`config.mk`:
```
export PLATFORM = asap7
export DESIGN_NAME = route_arb_xy
export DESIGN_NICKNAME = d
export VERILOG_FILES = /design/src/rtl/route_arb_xy.sv
export SDC_FILE = /design/constraint.sdc
export NUM_CORES = 1
export LEC_CHECK = 0
export ABC_AREA = 1
export BUFFER_PORTS_ARGS = -buffer_cell BUFx4_ASAP7_75t_R
export CAP_MARGIN = 20
export CORE_ASPECT_RATIO = 1.2
export CORE_MARGIN = 2
export CORE_UTILIZATION = 58
export CORNER = TC
export DETAILED_ROUTE_END_ITERATION = 7
export PLACE_DENSITY = 0.89
export SLEW_MARGIN = 20
export SYNTH_ARGS = -nofsm -noshare
export SYNTH_HDL_FRONTEND = slang
export SYNTH_SLANG_ARGS = --single-unit
```
`constraint.sdc`:
```
# times in ps, capacitances in fF
create_clock -name clk -period 629 [get_ports clk]
set_input_delay 125.8 -clock clk [delete_from_list [all_inputs] [get_ports clk]]
set_output_delay 125.8 -clock clk [all_outputs]
set_load 2 [all_outputs]
```
`src/rtl/route_arb_xy.sv`:
```
// Round-robin arbiter feeding a single XY-routing stage of a 2D mesh router.
// Optional macro ROUTE_ERR_EN adds destination range checking with an err pulse.
module route_arb_xy #(
  parameter int MESH_X = 4,
  parameter int MESH_Y = 2,
  parameter int NUM_IN = 5,
  parameter int AW     = 3
) (
  input  logic                 clk,
  input  logic                 rst,
  input  logic                 en,
  input  logic [AW-1:0]        router_add,
  input  logic [NUM_IN-1:0]    req_valid,
  input  logic [NUM_IN*AW-1:0] req_dst,
  output logic [NUM_IN-1:0]    req_ready,
  output logic                 out_valid,
  input  logic                 out_ready,
  output logic [2:0]           out_port,
  output logic [2:0]           out_src,
  output logic [AW-1:0]        out_dst,
  output logic                 err
);

  localparam logic [2:0]    PORT_LOCAL = 3'd0;
  localparam logic [2:0]    PORT_EAST  = 3'd1;
  localparam logic [2:0]    PORT_WEST  = 3'd2;
  localparam logic [2:0]    PORT_NORTH = 3'd3;
  localparam logic [2:0]    PORT_SOUTH = 3'd4;
  localparam logic [AW-1:0] MX_L       = AW'(MESH_X);
  localparam logic [2:0]    LAST_IDX   = 3'(NUM_IN - 1);

  // Dimension-ordered routing: resolve X completely before Y.
  function automatic logic [2:0] route_xy(input logic [AW-1:0] dst, input logic [AW-1:0] cur);
    logic [AW-1:0] dx;
    logic [AW-1:0] dy;
    logic [AW-1:0] cx;
    logic [AW-1:0] cy;
    dx = dst % MX_L;
    dy = dst / MX_L;
    cx = cur % MX_L;
    cy = cur / MX_L;
    if (dx > cx) begin
      route_xy = PORT_EAST;
    end else if (dx < cx) begin
      route_xy = PORT_WEST;
    end else if (dy > cy) begin
      route_xy = PORT_NORTH;
    end else if (dy < cy) begin
      route_xy = PORT_SOUTH;
    end else begin
      route_xy = PORT_LOCAL;
    end
  endfunction

  logic [2:0]    r_rr_ptr;
  logic          r_out_valid;
  logic [2:0]    r_out_port;
  logic [2:0]    r_out_src;
  logic [AW-1:0] r_out_dst;

  logic          w_found;
  logic [2:0]    w_gidx;
  logic          w_can_grant;
  logic          w_grant;
  logic [AW-1:0] w_gdst;
  logic [2:0]    w_next_ptr;
  logic [2:0]    w_route;
  logic          w_bad;

  // Rotating priority search starting at the round-robin pointer.
  always_comb begin
    logic [7:0] w_req8;
    logic [3:0] w_cand;
    w_req8  = 8'(req_valid);
    w_cand  = 4'd0;
    w_found = 1'b0;
    w_gidx  = r_rr_ptr;
    for (int k = 0; k < NUM_IN; k++) begin
      w_cand  = {1'b0, r_rr_ptr} + 4'(k);
      w_cand  = (w_cand >= 4'(NUM_IN)) ? (w_cand - 4'(NUM_IN)) : w_cand;
      w_gidx  = (!w_found && w_req8[w_cand[2:0]]) ? w_cand[2:0] : w_gidx;
      w_found = w_found | w_req8[w_cand[2:0]];
    end
  end

  assign w_can_grant = en & ~rst & (~r_out_valid | out_ready);
  assign w_grant     = w_can_grant & w_found;
  assign w_next_ptr  = (w_gidx == LAST_IDX) ? 3'd0 : (w_gidx + 3'd1);
  assign w_route     = route_xy(w_gdst, router_add);

  always_comb begin
    w_gdst = {AW{1'b0}};
    for (int i = 0; i < NUM_IN; i++) begin
      w_gdst = w_gdst | (req_dst[i*AW +: AW] & {AW{w_gidx == 3'(i)}});
    end
  end

  always_comb begin
    if (w_grant) begin
      req_ready = NUM_IN'(8'd1 << w_gidx);
    end else begin
      req_ready = {NUM_IN{1'b0}};
    end
  end

`ifdef ROUTE_ERR_EN
  localparam logic [AW:0] NODES = (AW+1)'(MESH_X * MESH_Y);
  logic r_err;

  assign w_bad = ({1'b0, w_gdst} >= NODES);
  assign err   = r_err;

  // A granted out-of-mesh request is consumed and reported instead of routed.
  always_ff @(posedge clk) begin
    if (rst) begin
      r_err <= 1'b0;
    end else begin
      r_err <= w_grant & w_bad;
    end
  end
`else
  assign w_bad = 1'b0;
  assign err   = 1'b0;
`endif

  // Output stage holds its result until accepted; a grant refills it in the same edge.
  always_ff @(posedge clk) begin
    if (rst) begin
      r_rr_ptr    <= 3'd0;
      r_out_valid <= 1'b0;
      r_out_port  <= 3'd0;
      r_out_src   <= 3'd0;
      r_out_dst   <= {AW{1'b0}};
    end else if (w_grant) begin
      r_rr_ptr    <= w_next_ptr;
      r_out_valid <= ~w_bad;
      if (!w_bad) begin
        r_out_port <= w_route;
        r_out_src  <= w_gidx;
        r_out_dst  <= w_gdst;
      end
    end else if (out_ready) begin
      r_out_valid <= 1'b0;
    end
  end

  assign out_valid = r_out_valid;
  assign out_port  = r_out_port;
  assign out_src   = r_out_src;
  assign out_dst   = r_out_dst;

endmodule

```
==> results of run 1 <==
## kinds of logic (layout without fill, tap and decap cells)
family | Yosys count | after routing | synth area share
and+or+nand+nor | 125 | 125 | 0.432
AOI/OAI and AO/OA | 88 | 88 | 0.309
buffers and inverters | 65 | 144 | 0.114
other | 1 | 1 | 0.00136
xor gates and xnor gates | 5 | 5 | 0.0249
DFF | 13 | 13 | 0.118
## area by class of cell
cell class              instances  area [um^2]  share of cell area
clock buffers                   4        0.292             0.00698
inverters                      54         2.46              0.0590
multi-input cells             218         24.8               0.594
flip-flops and latches         13         3.82              0.0914
well taps                      58         1.69              0.0405
tie cells                       1       0.0437             0.00105
repair buffers                 86         8.63               0.207
## cell usage after synthesis
master / n
OAI22x1_ASAP7_75t_R: 2
NOR3x1_ASAP7_75t_R: 6
BUFx4f_ASAP7_75t_R: 2
BUFx12f_ASAP7_75t_R: 1
OA21x2_ASAP7_75t_R: 8
OAI21x1_ASAP7_75t_R: 30
XOR2x2_ASAP7_75t_R: 3
NAND3x1_ASAP7_75t_R: 19
TIELOx1_ASAP7_75t_R: 1
XNOR2x2_ASAP7_75t_R: 2
NAND2x1_ASAP7_75t_R: 35
AND2x2_ASAP7_75t_R: 4
BUFx3_ASAP7_75t_R: 1
AND4x1_ASAP7_75t_R: 2
OR3x1_ASAP7_75t_R: 4
INVx2_ASAP7_75t_R: 3
AOI21x1_ASAP7_75t_R: 30
NOR2x2_ASAP7_75t_R: 2
OA211x2_ASAP7_75t_R: 3
AOI22x1_ASAP7_75t_R: 3
AND3x1_ASAP7_75t_R: 8
NOR3x2_ASAP7_75t_R: 3
AO21x1_ASAP7_75t_R: 12
INVx3_ASAP7_75t_R: 1
INVx1_ASAP7_75t_R: 50
NAND3x2_ASAP7_75t_R: 1
NOR2x1_ASAP7_75t_R: 38
NAND2x2_ASAP7_75t_R: 3
BUFx2_ASAP7_75t_R: 5
DFFHQNx1_ASAP7_75t_R: 13
BUFx6f_ASAP7_75t_R: 2
## flip-flops by register name (all words and copies together) (netlist names)
signal     flops
out_dst        3
out_port       3
out_src        3
r_rr_ptr       3
out_valid      1
## stage by stage
step / setup TNS [ps] / area, um^2 / util / hold WS (ps) / setup WS (ps)
detailed placement: 0 / 37.7 / 0.720 / 67.5 / 13.1
global route: -20.2 / 41.8 / 0.797 / 70.2 / -7.91
global placement: 0 / 37.7 / 0.720 / 67.1 / 20.9
finish: 0 / 41.8 / 0.797 / 68.0 / 4.32
floorplan: 0 / 32.1 / - / 64.3 / 51.6
CTS: -4.90 / 39.1 / 0.746 / 68.0 / -4.90
## critical path, cell delays in order (launching register included)
cell and delay, ps:
DFFHQNx1_ASAP7_75t_R 68, BUFx3_ASAP7_75t_R 25, XNOR2x2_ASAP7_75t_R 49, BUFx3_ASAP7_75t_R 37, AND3x1_ASAP7_75t_R 21, INVx1_ASAP7_75t_R 16, OAI21x1_ASAP7_75t_R 21, BUFx3_ASAP7_75t_R 28
NOR3x2_ASAP7_75t_R 19, BUFx3_ASAP7_75t_R 25, INVx1_ASAP7_75t_R 10, OA21x2_ASAP7_75t_R 35, INVx1_ASAP7_75t_R 19, BUFx3_ASAP7_75t_R 31, NOR2x1_ASAP7_75t_R 16, BUFx4_ASAP7_75t_R 29
## final timing paths
check / startpoint / slack [ps] / cells past startpoint / end
max: r_rr_ptr[0]$_SDFFE_PP0P_ / 4 / 15 / req_ready[0]
min: out_dst[0]$_SDFFE_PP0P_ / 68 / 2 / out_dst[0]$_SDFFE_PP0P_
max reg2reg: r_rr_ptr[0]$_SDFFE_PP0P_ / 50 / 21 / out_port[1]$_SDFFE_PP0P_
min reg2reg: out_dst[0]$_SDFFE_PP0P_ / 68 / 2 / out_dst[0]$_SDFFE_PP0P_
## what timing repair did
item,4_1_cts,5_1_grt
endpoints found under the setup margin,5,5
gates resized for setup,6,5
setup buffers,9,25
pin swaps,6,9
## metal layers
layer	track usage	wire (um)
M7	0	0
M6	0	0
M5	0.0133	22
M4	0.0280	84
M3	0.160	458
M2	0.128	242
==> load_flow_metrics.sql, run 1 <==
INSERT INTO impl_metrics (metric_group, metric, value, unit) VALUES
('run_status', 'status', 'complete, no violations', ''),
('timing', 'setup_viol', '0', ''),
('grt', 'first_global_vias', '2526', ''),
('place', 'numPortBuffers', '41', ''),
('logic_synthesis', 'most_area_hungry_cell_type_in_the_yosys_netlist', 'DFFHQNx1_ASAP7_75t_R', ''),
('clock_tree', 'path_clk_slew', '25', 'ps'),
('logic_synthesis', 'netlist.area_leader.share', '0.118', ''),
('clock_tree', 'tritoncts', 'built', ''),
('logic_synthesis', 'postSynthNetCount', '324', ''),
('layout', 'most_common_cell_after_layout_fill_and_taps_aside', 'INVx1_ASAP7_75t_R', ''),
('floorplanning', 'dieWidth', '10.8', 'um'),
('grt', 'grt-ovfl-total', '0', ''),
('clock_tree', 'clkLatencyLatePin', '42', 'ps'),
('clock_tree', 'post_cts_hold_buffer_count', '0', ''),
('route', 'routedWlPerCell', '1.86', 'um'),
('route', 'first_pass_iters', '4', ''),
('floorplanning', 'die_height', '12.2', 'um'),
('floorplanning', 'floorplan.io_pins', '43', ''),
('logic_synthesis', 'mappedNetlistArea', '32.1', 'um^2'),
('route', 'route.final.wire_length', '807', 'um'),
('grt', 'grt_first_pass_wirelength', '1200', 'um'),
('min_path', 'class_of_the_tightest_hold_or_removal_check', 'flip-flop to flip-flop', ''),
('logic_synthesis', 'synth_warnings', '1', ''),
('route', 'route.detailed.drc', '0', ''),
('floorplanning', 'initial_utilization', '0.613', ''),
('layout', 'syn_to_final_growth', '29.9', '%'),
('logic_synthesis', 'synth_cell_type_count', '31', ''),
('logic_synthesis', 'synth-seq-cells', '13', ''),
('timing', 'final_min_period_over_clock_period', '0.993', ''),
('timing', 'timing_worst_slew_pin_value', '77.9', 'ps'),
('worst_setup_path', 'critPathKind', 'flip-flop to output pin', ''),
('worst_setup_path', 'crit_fanout', '10', ''),
('layout', 'layout.cells.most_common_list', '48 x INVx1_ASAP7_75t_R, 40 x BUFx4_ASAP7_75t_R, 37 x NOR2x1_ASAP7_75t_R', ''),
('layout', 'diodes', '0', ''),
('floorplanning', 'fp-row-count', '29', ''),
('place', 'place_hpwl', '624', 'um'),
('layout', 'fin_nets', '404', ''),
('clock_tree', 'ctsHtreeMaxLevel', '1', ''),
('logic_synthesis', 'synthesis.area_per_instance', '0.108', 'um^2'),
('worst_setup_path', 'startpoint_type', 'flip-flop', ''),
('clock_tree', 'clock_tree.buffer_depth', '2', ''),
('layout', 'final_layout_size_suffix_gt1_frac', '0.343', ''),
('layout', 'layout.cells.non_filler', '434', ''),
('worst_setup_path', 'timing.critical_path.to_type', 'output pin', ''),
('place', 'gp_routability_congestion', '0.619', ''),
('clock_tree', 'cts_buffers', '3', ''),
('grt', 'global_route.usage.total', '0.0690', ''),
('timing', 'max_freq', '1600', 'MHz'),
('route', 'iteration_0_drc_markers', '29', ''),
('place', 'post-place-cells', '396', ''),
('timing', 'worst_skew', '3.42', 'ps'),
('flow_run', 'max_cap_violations', '0', ''),
('route', 'avgViaCountPerCell', '6.46', ''),
('worst_setup_path', 'timing.critical_path.arrival', '499', 'ps'),
('route', 'ant_nets', '0', ''),
('logic_synthesis', 'synth_area_leaders', 'DFFHQNx1_ASAP7_75t_R 12%, AOI21x1_ASAP7_75t_R 11%, OAI21x1_ASAP7_75t_R 11%', ''),
('clock_tree', 'clock-root-buffer', 'BUFx2_ASAP7_75t_R', ''),
('layout', 'fillCellCount', '226', ''),
('timing', 'hold_viol', '0', ''),
('floorplanning', 'core_area', '52.4', 'um^2'),
('logic_synthesis', 'syn-instance-count', '297', ''),
('clock_tree', 'cts.sink_count', '13', ''),
('floorplanning', 'die-area', '131', 'um^2'),
('timing', 'timing.final.crit_period', '625', 'ps'),
('logic_synthesis', 'post_synthesis_sequential_area_ratio', '0.118', ''),
('grt', 'grt_max_degree', '11', ''),
('route', 'detailroute.via_count', '2803', ''),
('timing', 'relSlewSlack', '0.757', ''),
('timing', 'final_max_slew_viol_count', '0', ''),
('worst_setup_path', 'worst_ep_required_time', '503', 'ps');
Power of run 1 is left out: the tool's default activity adds up to more than one toggle a clock period on the data nets, which glitch-free logic cannot reach.
==> run 2, diff against run 1 <==
- PLACE_DENSITY: 0.89 -> 0.83
==> run 2 against run 1 <==
  * Wire length is 2.5% lower
  * Worst setup slack better by 6.9 ps
  * Largest cell class unchanged
  * Critical path depth stayed put
  * Sequential share of layout area hardly changed
  * Register-to-register slack better by 12 ps
  * Critical path type unchanged
  * Non-clock buffer count is 4 higher
  * Flip-flop and latch count stayed put
==> load_flow_metrics.sql, run 2 (same netlist as run 1, synthesis figures left out) <==
INSERT INTO impl_metrics (metric_group, metric, value, unit) VALUES
('run_status', 'status', 'complete, no violations', ''),
('worst_setup_path', 'critical_path.max_stage_delay', '77', 'ps'),
('layout', 'fillCellCount', '240', ''),
('worst_setup_path', 'crit_fanout', '10', ''),
('timing', 'timing_worst_slew_pin_value', '68.3', 'ps'),
('worst_setup_path', 'cell_repeated_most_along_the_worst_path', 'BUFx3_ASAP7_75t_R', ''),
('layout', 'layout.cells.most_common_list', '47 x INVx1_ASAP7_75t_R, 42 x BUFx3_ASAP7_75t_R, 41 x BUFx4_ASAP7_75t_R', ''),
('flow_run', 'max_cap_violations', '0', ''),
('floorplanning', 'die-area', '131', 'um^2'),
('layout', 'diodes', '0', ''),
('layout', 'most_common_cell_after_layout_fill_and_taps_aside', 'INVx1_ASAP7_75t_R', ''),
('timing', 'final_min_period_over_clock_period', '0.982', ''),
('clock_tree', 'ctsHtreeMaxLevel', '1', ''),
('timing', 'final_max_slew_viol_count', '0', ''),
('clock_tree', 'post_cts_hold_buffer_count', '0', ''),
('worst_setup_path', 'timing.critical_path.to_type', 'output pin', ''),
('layout', 'layout.cells.non_filler', '438', ''),
('grt', 'grt-ovfl-total', '0', ''),
('timing', 'max_freq', '1620', 'MHz'),
('route', 'm3_length', '410', 'um'),
('route', 'first_pass_iters', '3', ''),
('route', 'ant_nets', '0', ''),
('clock_tree', 'clock_tree.buffer_depth', '2', ''),
('timing', 'hold_ws', '66.4', 'ps'),
('route', 'route.detailed.drc', '0', ''),
('floorplanning', 'die_height', '12.2', 'um'),
('grt', 'global_route.usage.total', '0.0692', ''),
('place', 'gp_routability_congestion', '0.609', ''),
('timing', 'relSlewSlack', '0.787', ''),
('min_path', 'class_of_the_tightest_hold_or_removal_check', 'flip-flop to flip-flop', ''),
('route', 'detailroute.via_count', '2791', ''),
('clock_tree', 'cts_buffers', '3', ''),
('clock_tree', 'path_clk_slew', '25', 'ps'),
('floorplanning', 'initial_utilization', '0.613', ''),
('route', 'iteration_0_drc_markers', '53', ''),
('worst_setup_path', 'startpoint_type', 'flip-flop', ''),
('place', 'place_hpwl', '616', 'um'),
('clock_tree', 'cts.sink_count', '13', ''),
('timing', 'hold_viol', '0', ''),
('floorplanning', 'floorplan.io_pins', '43', ''),
('layout', 'final_layout_size_suffix_gt1_frac', '0.355', ''),
('layout', 'area_occupied_by_multi_input_gates', '24.8', 'um^2'),
('grt', 'grt_max_degree', '13', ''),
('worst_setup_path', 'crit_path_max_delay_cell_type', 'DFFHQNx2_ASAP7_75t_R', ''),
('timing', 'setup_viol', '0', ''),
('route', 'route.final.wire_length', '787', 'um'),
('route', 'routedWlPerCell', '1.80', 'um'),
('route', 'avgViaCountPerCell', '6.37', ''),
('clock_tree', 'clkLatencyLatePin', '42', 'ps'),
('route', 'wirelength_m2', '263', 'um'),
('worst_setup_path', 'critPathKind', 'flip-flop to output pin', ''),
('grt', 'first_global_vias', '2551', ''),
('place', 'numPortBuffers', '41', ''),
('worst_setup_path', 'worst_ep_required_time', '503', 'ps'),
('place', 'post-place-cells', '393', ''),
('layout', 'syn_to_final_growth', '30.4', '%'),
('timing', 'worst_skew', '3.09', 'ps'),
('layout', 'layout.area.seq', '3.82', 'um^2'),
('timing', 'timing.setup.tns', '0', 'ps'),
('route', 'route.m4.wl', '87', 'um'),
('worst_setup_path', 'path_cells', 'XOR2x2, BUFx3, NAND2x1, AOI21x1, NOR3x2, NAND3x2, NOR3x2, BUFx3, BUFx3, INVx1, OA21x2, INVx1, BUFx3, NOR2x1, BUFx4', ''),
('floorplanning', 'dieWidth', '10.8', 'um'),
('layout', 'utilization', '0.800', ''),
('clock_tree', 'tritoncts', 'built', ''),
('grt', 'grt_first_pass_wirelength', '1210', 'um'),
('floorplanning', 'fp-row-count', '29', ''),
('timing', 'timing.final.crit_period', '618', 'ps'),
('layout', 'fin_nets', '408', ''),
('timing', 'grt_setup_unrepaired', 'yes', ''),
('floorplanning', 'core_area', '52.4', 'um^2'),
('worst_setup_path', 'timing.critical_path.arrival', '492', 'ps'),
('clock_tree', 'clock-root-buffer', 'BUFx2_ASAP7_75t_R', '');
run 2: changes by cell type in the layout (fill, tap and decap cells not counted):
cell and delta:
NAND2x1_ASAP7_75t_R -1, NOR2x2_ASAP7_75t_R +1, NAND2x2_ASAP7_75t_R +1, NOR2x1_ASAP7_75t_R -1, INVx1_ASAP7_75t_R -1, BUFx4f_ASAP7_75t_R +1
BUFx3_ASAP7_75t_R +6, NAND3x1_ASAP7_75t_R +1, BUFx4_ASAP7_75t_R +1, NAND3x2_ASAP7_75t_R -1, BUFx6f_ASAP7_75t_R -4, INVx2_ASAP7_75t_R +1
run 2: path summary, 6_finish.rpt:
path / from / endpoint / slack [ps] / cells past startpoint
setup reg to reg: r_rr_ptr[2]$_SDFFE_PP0P_ / out_port[1]$_SDFFE_PP0P_ / 62 / 20
hold reg to reg: out_dst[1]$_SDFFE_PP0P_ / out_dst[1]$_SDFFE_PP0P_ / 66 / 2
hold / removal: out_dst[1]$_SDFFE_PP0P_ / out_dst[1]$_SDFFE_PP0P_ / 66 / 2
setup / recovery: r_rr_ptr[2]$_SDFFE_PP0P_ / req_ready[0] / 11 / 15
run 2: final cells by class:
| cell class | count | share of cell area |
|---|---|---|
| tie | 1 | 0.00104 |
| tap | 58 | 0.0403 |
| timing repair buffer | 90 | 0.210 |
| inverter | 54 | 0.0591 |
| sequential | 13 | 0.0911 |
| multi-input combinational | 218 | 0.592 |
| clock buffer | 4 | 0.00695 |
run 2: per-layer routing:
metal | up-vias | global-route usage | part of all wire
M7 | - | 0.00219 | 0.0025
M2 | 1456 | 0.137 | 0.33
M5 | 2 | 0.0127 | 0.030
M6 | 2 | 0 | 0
M4 | 32 | 0.0264 | 0.11
M1 | 1127 | - | -
M3 | 172 | 0.154 | 0.52
run 2: critical path, delay by kind of cell, from the launching register on:
kind	cells	cell delay, ps
XOR/XNOR	1	55
AND/OR/NAND/NOR	5	110
AO/OA/AOI/OAI	2	50
buffers and inverters	7	153
flip-flops	1	77
run 2: metrics by stage:
step                cell area (um^2)  setup slack, ps
floorplan                       32.1             51.6
global placement                37.5             12.2
detailed placement              37.5             8.08
CTS                             40.0             2.94
global route                    41.9            -8.24
finish                          41.9             11.3
run 2: timing repair:
action | CTS | global route
endpoints found under the hold margin | 0 | 0
pin swaps | 12 | 7
gates resized for setup | 4 | 9
endpoints found under the setup margin | 5 | 5
setup buffers | 23 | 18
Power of run 2 is left out for the same reason.
==> run 3, diff against run 2 <==
- CAP_MARGIN: 20 -> 30
- CORE_ASPECT_RATIO: 1.2 -> not set
==> run 3 against run 2 <==
  * Critical path depth is 1 higher
  * Highest routed layer is now M5
  * Worst setup slack better by 2.9 ps
  * Critical endpoint unchanged
  * Final area is 2.3% lower
==> load_flow_metrics.sql, run 3 (same netlist as run 1, synthesis figures left out) <==
INSERT INTO impl_metrics (metric_group, metric, value, unit) VALUES
('clock_tree', 'clkLatencyLatePin', '41', 'ps'),
('min_path', 'class_of_the_tightest_hold_or_removal_check', 'flip-flop to flip-flop', ''),
('layout', 'layout.cells.most_common_list', '48 x INVx1_ASAP7_75t_R, 40 x BUFx4_ASAP7_75t_R, 38 x NOR2x1_ASAP7_75t_R', ''),
('grt', 'first_global_vias', '2527', ''),
('route', 'first_pass_iters', '3', ''),
('layout', 'diodes', '0', ''),
('route', 'route.final.wire_length', '784', 'um'),
('worst_setup_path', 'crit_fanout', '6', ''),
('floorplanning', 'fp-row-count', '26', ''),
('floorplanning', 'die-area', '131', 'um^2'),
('grt', 'global_route.usage.total', '0.0675', ''),
('worst_setup_path', 'worst_reg2reg_path_startpoint', 'r_rr_ptr[0]$_SDFFE_PP0P_', ''),
('run_status', 'status', 'complete, no violations', ''),
('flow_run', 'max_cap_violations', '0', ''),
('place', 'gp_routability_congestion', '0.594', ''),
('floorplanning', 'core_area', '51.6', 'um^2'),
('layout', 'fin_nets', '401', ''),
('clock_tree', 'path_clk_slew', '24', 'ps'),
('worst_setup_path', 'critPathKind', 'flip-flop to output pin', ''),
('clock_tree', 'post_cts_hold_buffer_count', '0', ''),
('timing', 'final_min_period_over_clock_period', '0.978', ''),
('timing', 'timing_worst_slew_pin_value', '69.9', 'ps'),
('clock_tree', 'tritoncts', 'built', ''),
('route', 'ant_nets', '0', ''),
('worst_setup_path', 'timing.critical_path.to_type', 'output pin', ''),
('timing', 'post-route-worst-setup-slack', '14.1', 'ps'),
('route', 'route.detailed.drc', '0', ''),
('clock_tree', 'clock-root-buffer', 'BUFx2_ASAP7_75t_R', ''),
('timing', 'relSlewSlack', '0.782', ''),
('floorplanning', 'initial_utilization', '0.624', ''),
('timing', 'setup_viol', '0', ''),
('layout', 'final_layout_size_suffix_gt1_frac', '0.330', ''),
('timing', 'hold_viol', '0', ''),
('min_path', 'worst_hold_startpoint', 'out_dst[0]$_SDFFE_PP0P_', ''),
('floorplanning', 'die_height', '11.4', 'um'),
('floorplanning', 'dieWidth', '11.4', 'um'),
('clock_tree', 'ctsHtreeMaxLevel', '1', ''),
('place', 'place_hpwl', '623', 'um'),
('worst_setup_path', 'crit_path_start', 'r_rr_ptr[0]$_SDFFE_PP0P_', ''),
('layout', 'fillCellCount', '271', ''),
('worst_setup_path', 'startpoint_type', 'flip-flop', ''),
('place', 'post_dp_cell_area', '38.0', 'um^2'),
('clock_tree', 'cts.sink_count', '13', ''),
('floorplanning', 'floorplan.io_pins', '43', ''),
('route', 'routedWlPerCell', '1.84', 'um'),
('grt', 'grt_max_degree', '13', ''),
('timing', 'max_freq', '1630', 'MHz'),
('route', 'detailroute.via_count', '2821', ''),
('layout', 'final_design_area_no_fill', '41.0', 'um^2'),
('clock_tree', 'cts_buffers', '3', ''),
('place', 'placement.setup.worst_slack', '17.0', 'ps'),
('route', 'avgViaCountPerCell', '6.64', ''),
('route', 'iteration_0_drc_markers', '69', ''),
('place', 'numPortBuffers', '41', ''),
('layout', 'most_common_cell_after_layout_fill_and_taps_aside', 'INVx1_ASAP7_75t_R', ''),
('worst_setup_path', 'worst_ep_required_time', '503', 'ps'),
('timing', 'timing.final.crit_period', '615', 'ps'),
('layout', 'syn_to_final_growth', '27.5', '%'),
('layout', 'utilization', '0.795', ''),
('clock_tree', 'clock_tree.buffer_depth', '2', ''),
('timing', 'final_max_slew_viol_count', '0', ''),
('timing', 'timing.setup.tns', '0', 'ps'),
('grt', 'grt_first_pass_wirelength', '1190', 'um'),
('grt', 'grt-ovfl-total', '0', ''),
('worst_setup_path', 'timing.critical_path.arrival', '489', 'ps'),
('timing', 'worst_skew', '2.37', 'ps');
[run 3: per-stage QoR]
| step | hold slack [ps] | std cells |
|---|---|---|
| 6_report | 66.7 | 425 |
| 5_1_grt | 68.6 | 425 |
| 4_1_cts | 66.8 | 407 |
| 3_5_place_dp | 67.1 | 393 |
| 3_3_place_gp | 66.1 | 393 |
| 2_1_floorplan | 64.3 | 297 |
[run 3: worst paths after layout]
check,to,cells after the start,slack [ps]
worst max-delay path,req_ready[0],16,14
worst max register to register,out_port[1]$_SDFFE_PP0P_,23,50
worst min register to register,out_dst[0]$_SDFFE_PP0P_,2,67
worst min-delay path,out_dst[0]$_SDFFE_PP0P_,2,67
[run 3: layout make-up]
type	count	area, um^2	area share
Clock buffer	4	0.292	0.00711
Inverter	54	2.46	0.0601
Multi-Input combinational cell	218	24.6	0.601
Sequential cell	13	3.81	0.0928
Tap cell	52	1.52	0.0370
Tie cell	1	0.0437	0.00107
Timing Repair Buffer	83	8.22	0.201
[run 3: repair_timing]
item | 4_1_cts | 5_1_grt
resized for setup | 3 | 3
endpoints found under the setup margin | 4 | 4
gates cloned | 0 | 0
pin swaps | 7 | 12
setup buffers | 10 | 18
[run 3: per-layer routing]
metal  up-vias  wire (um)  global-route usage
M4          24         98              0.0263
M7           -          0                   0
M2        1516        288               0.148
M1        1113          -                   -
M3         168        370               0.134
M5           0         26              0.0175
M6           0          0                   0
[run 3: critical path, stage by stage, from the launching register on]
cell                  delay [ps]
DFFHQNx1_ASAP7_75t_R          65
BUFx3_ASAP7_75t_R             30
BUFx3_ASAP7_75t_R             19
XOR2x2_ASAP7_75t_R            35
AOI21x1_ASAP7_75t_R           19
AOI21x1_ASAP7_75t_R           20
NOR2x1_ASAP7_75t_R            16
OAI21x1_ASAP7_75t_R           33
BUFx3_ASAP7_75t_R             31
NOR3x2_ASAP7_75t_R            20
NAND2x1_ASAP7_75t_R           21
NAND2x1_ASAP7_75t_R           12
OAI21x1_ASAP7_75t_R           36
NOR2x2_ASAP7_75t_R            27
NAND2x1_ASAP7_75t_R           18
NOR2x1_ASAP7_75t_R            11
BUFx4_ASAP7_75t_R             29
Power of run 3 is left out for the same reason.
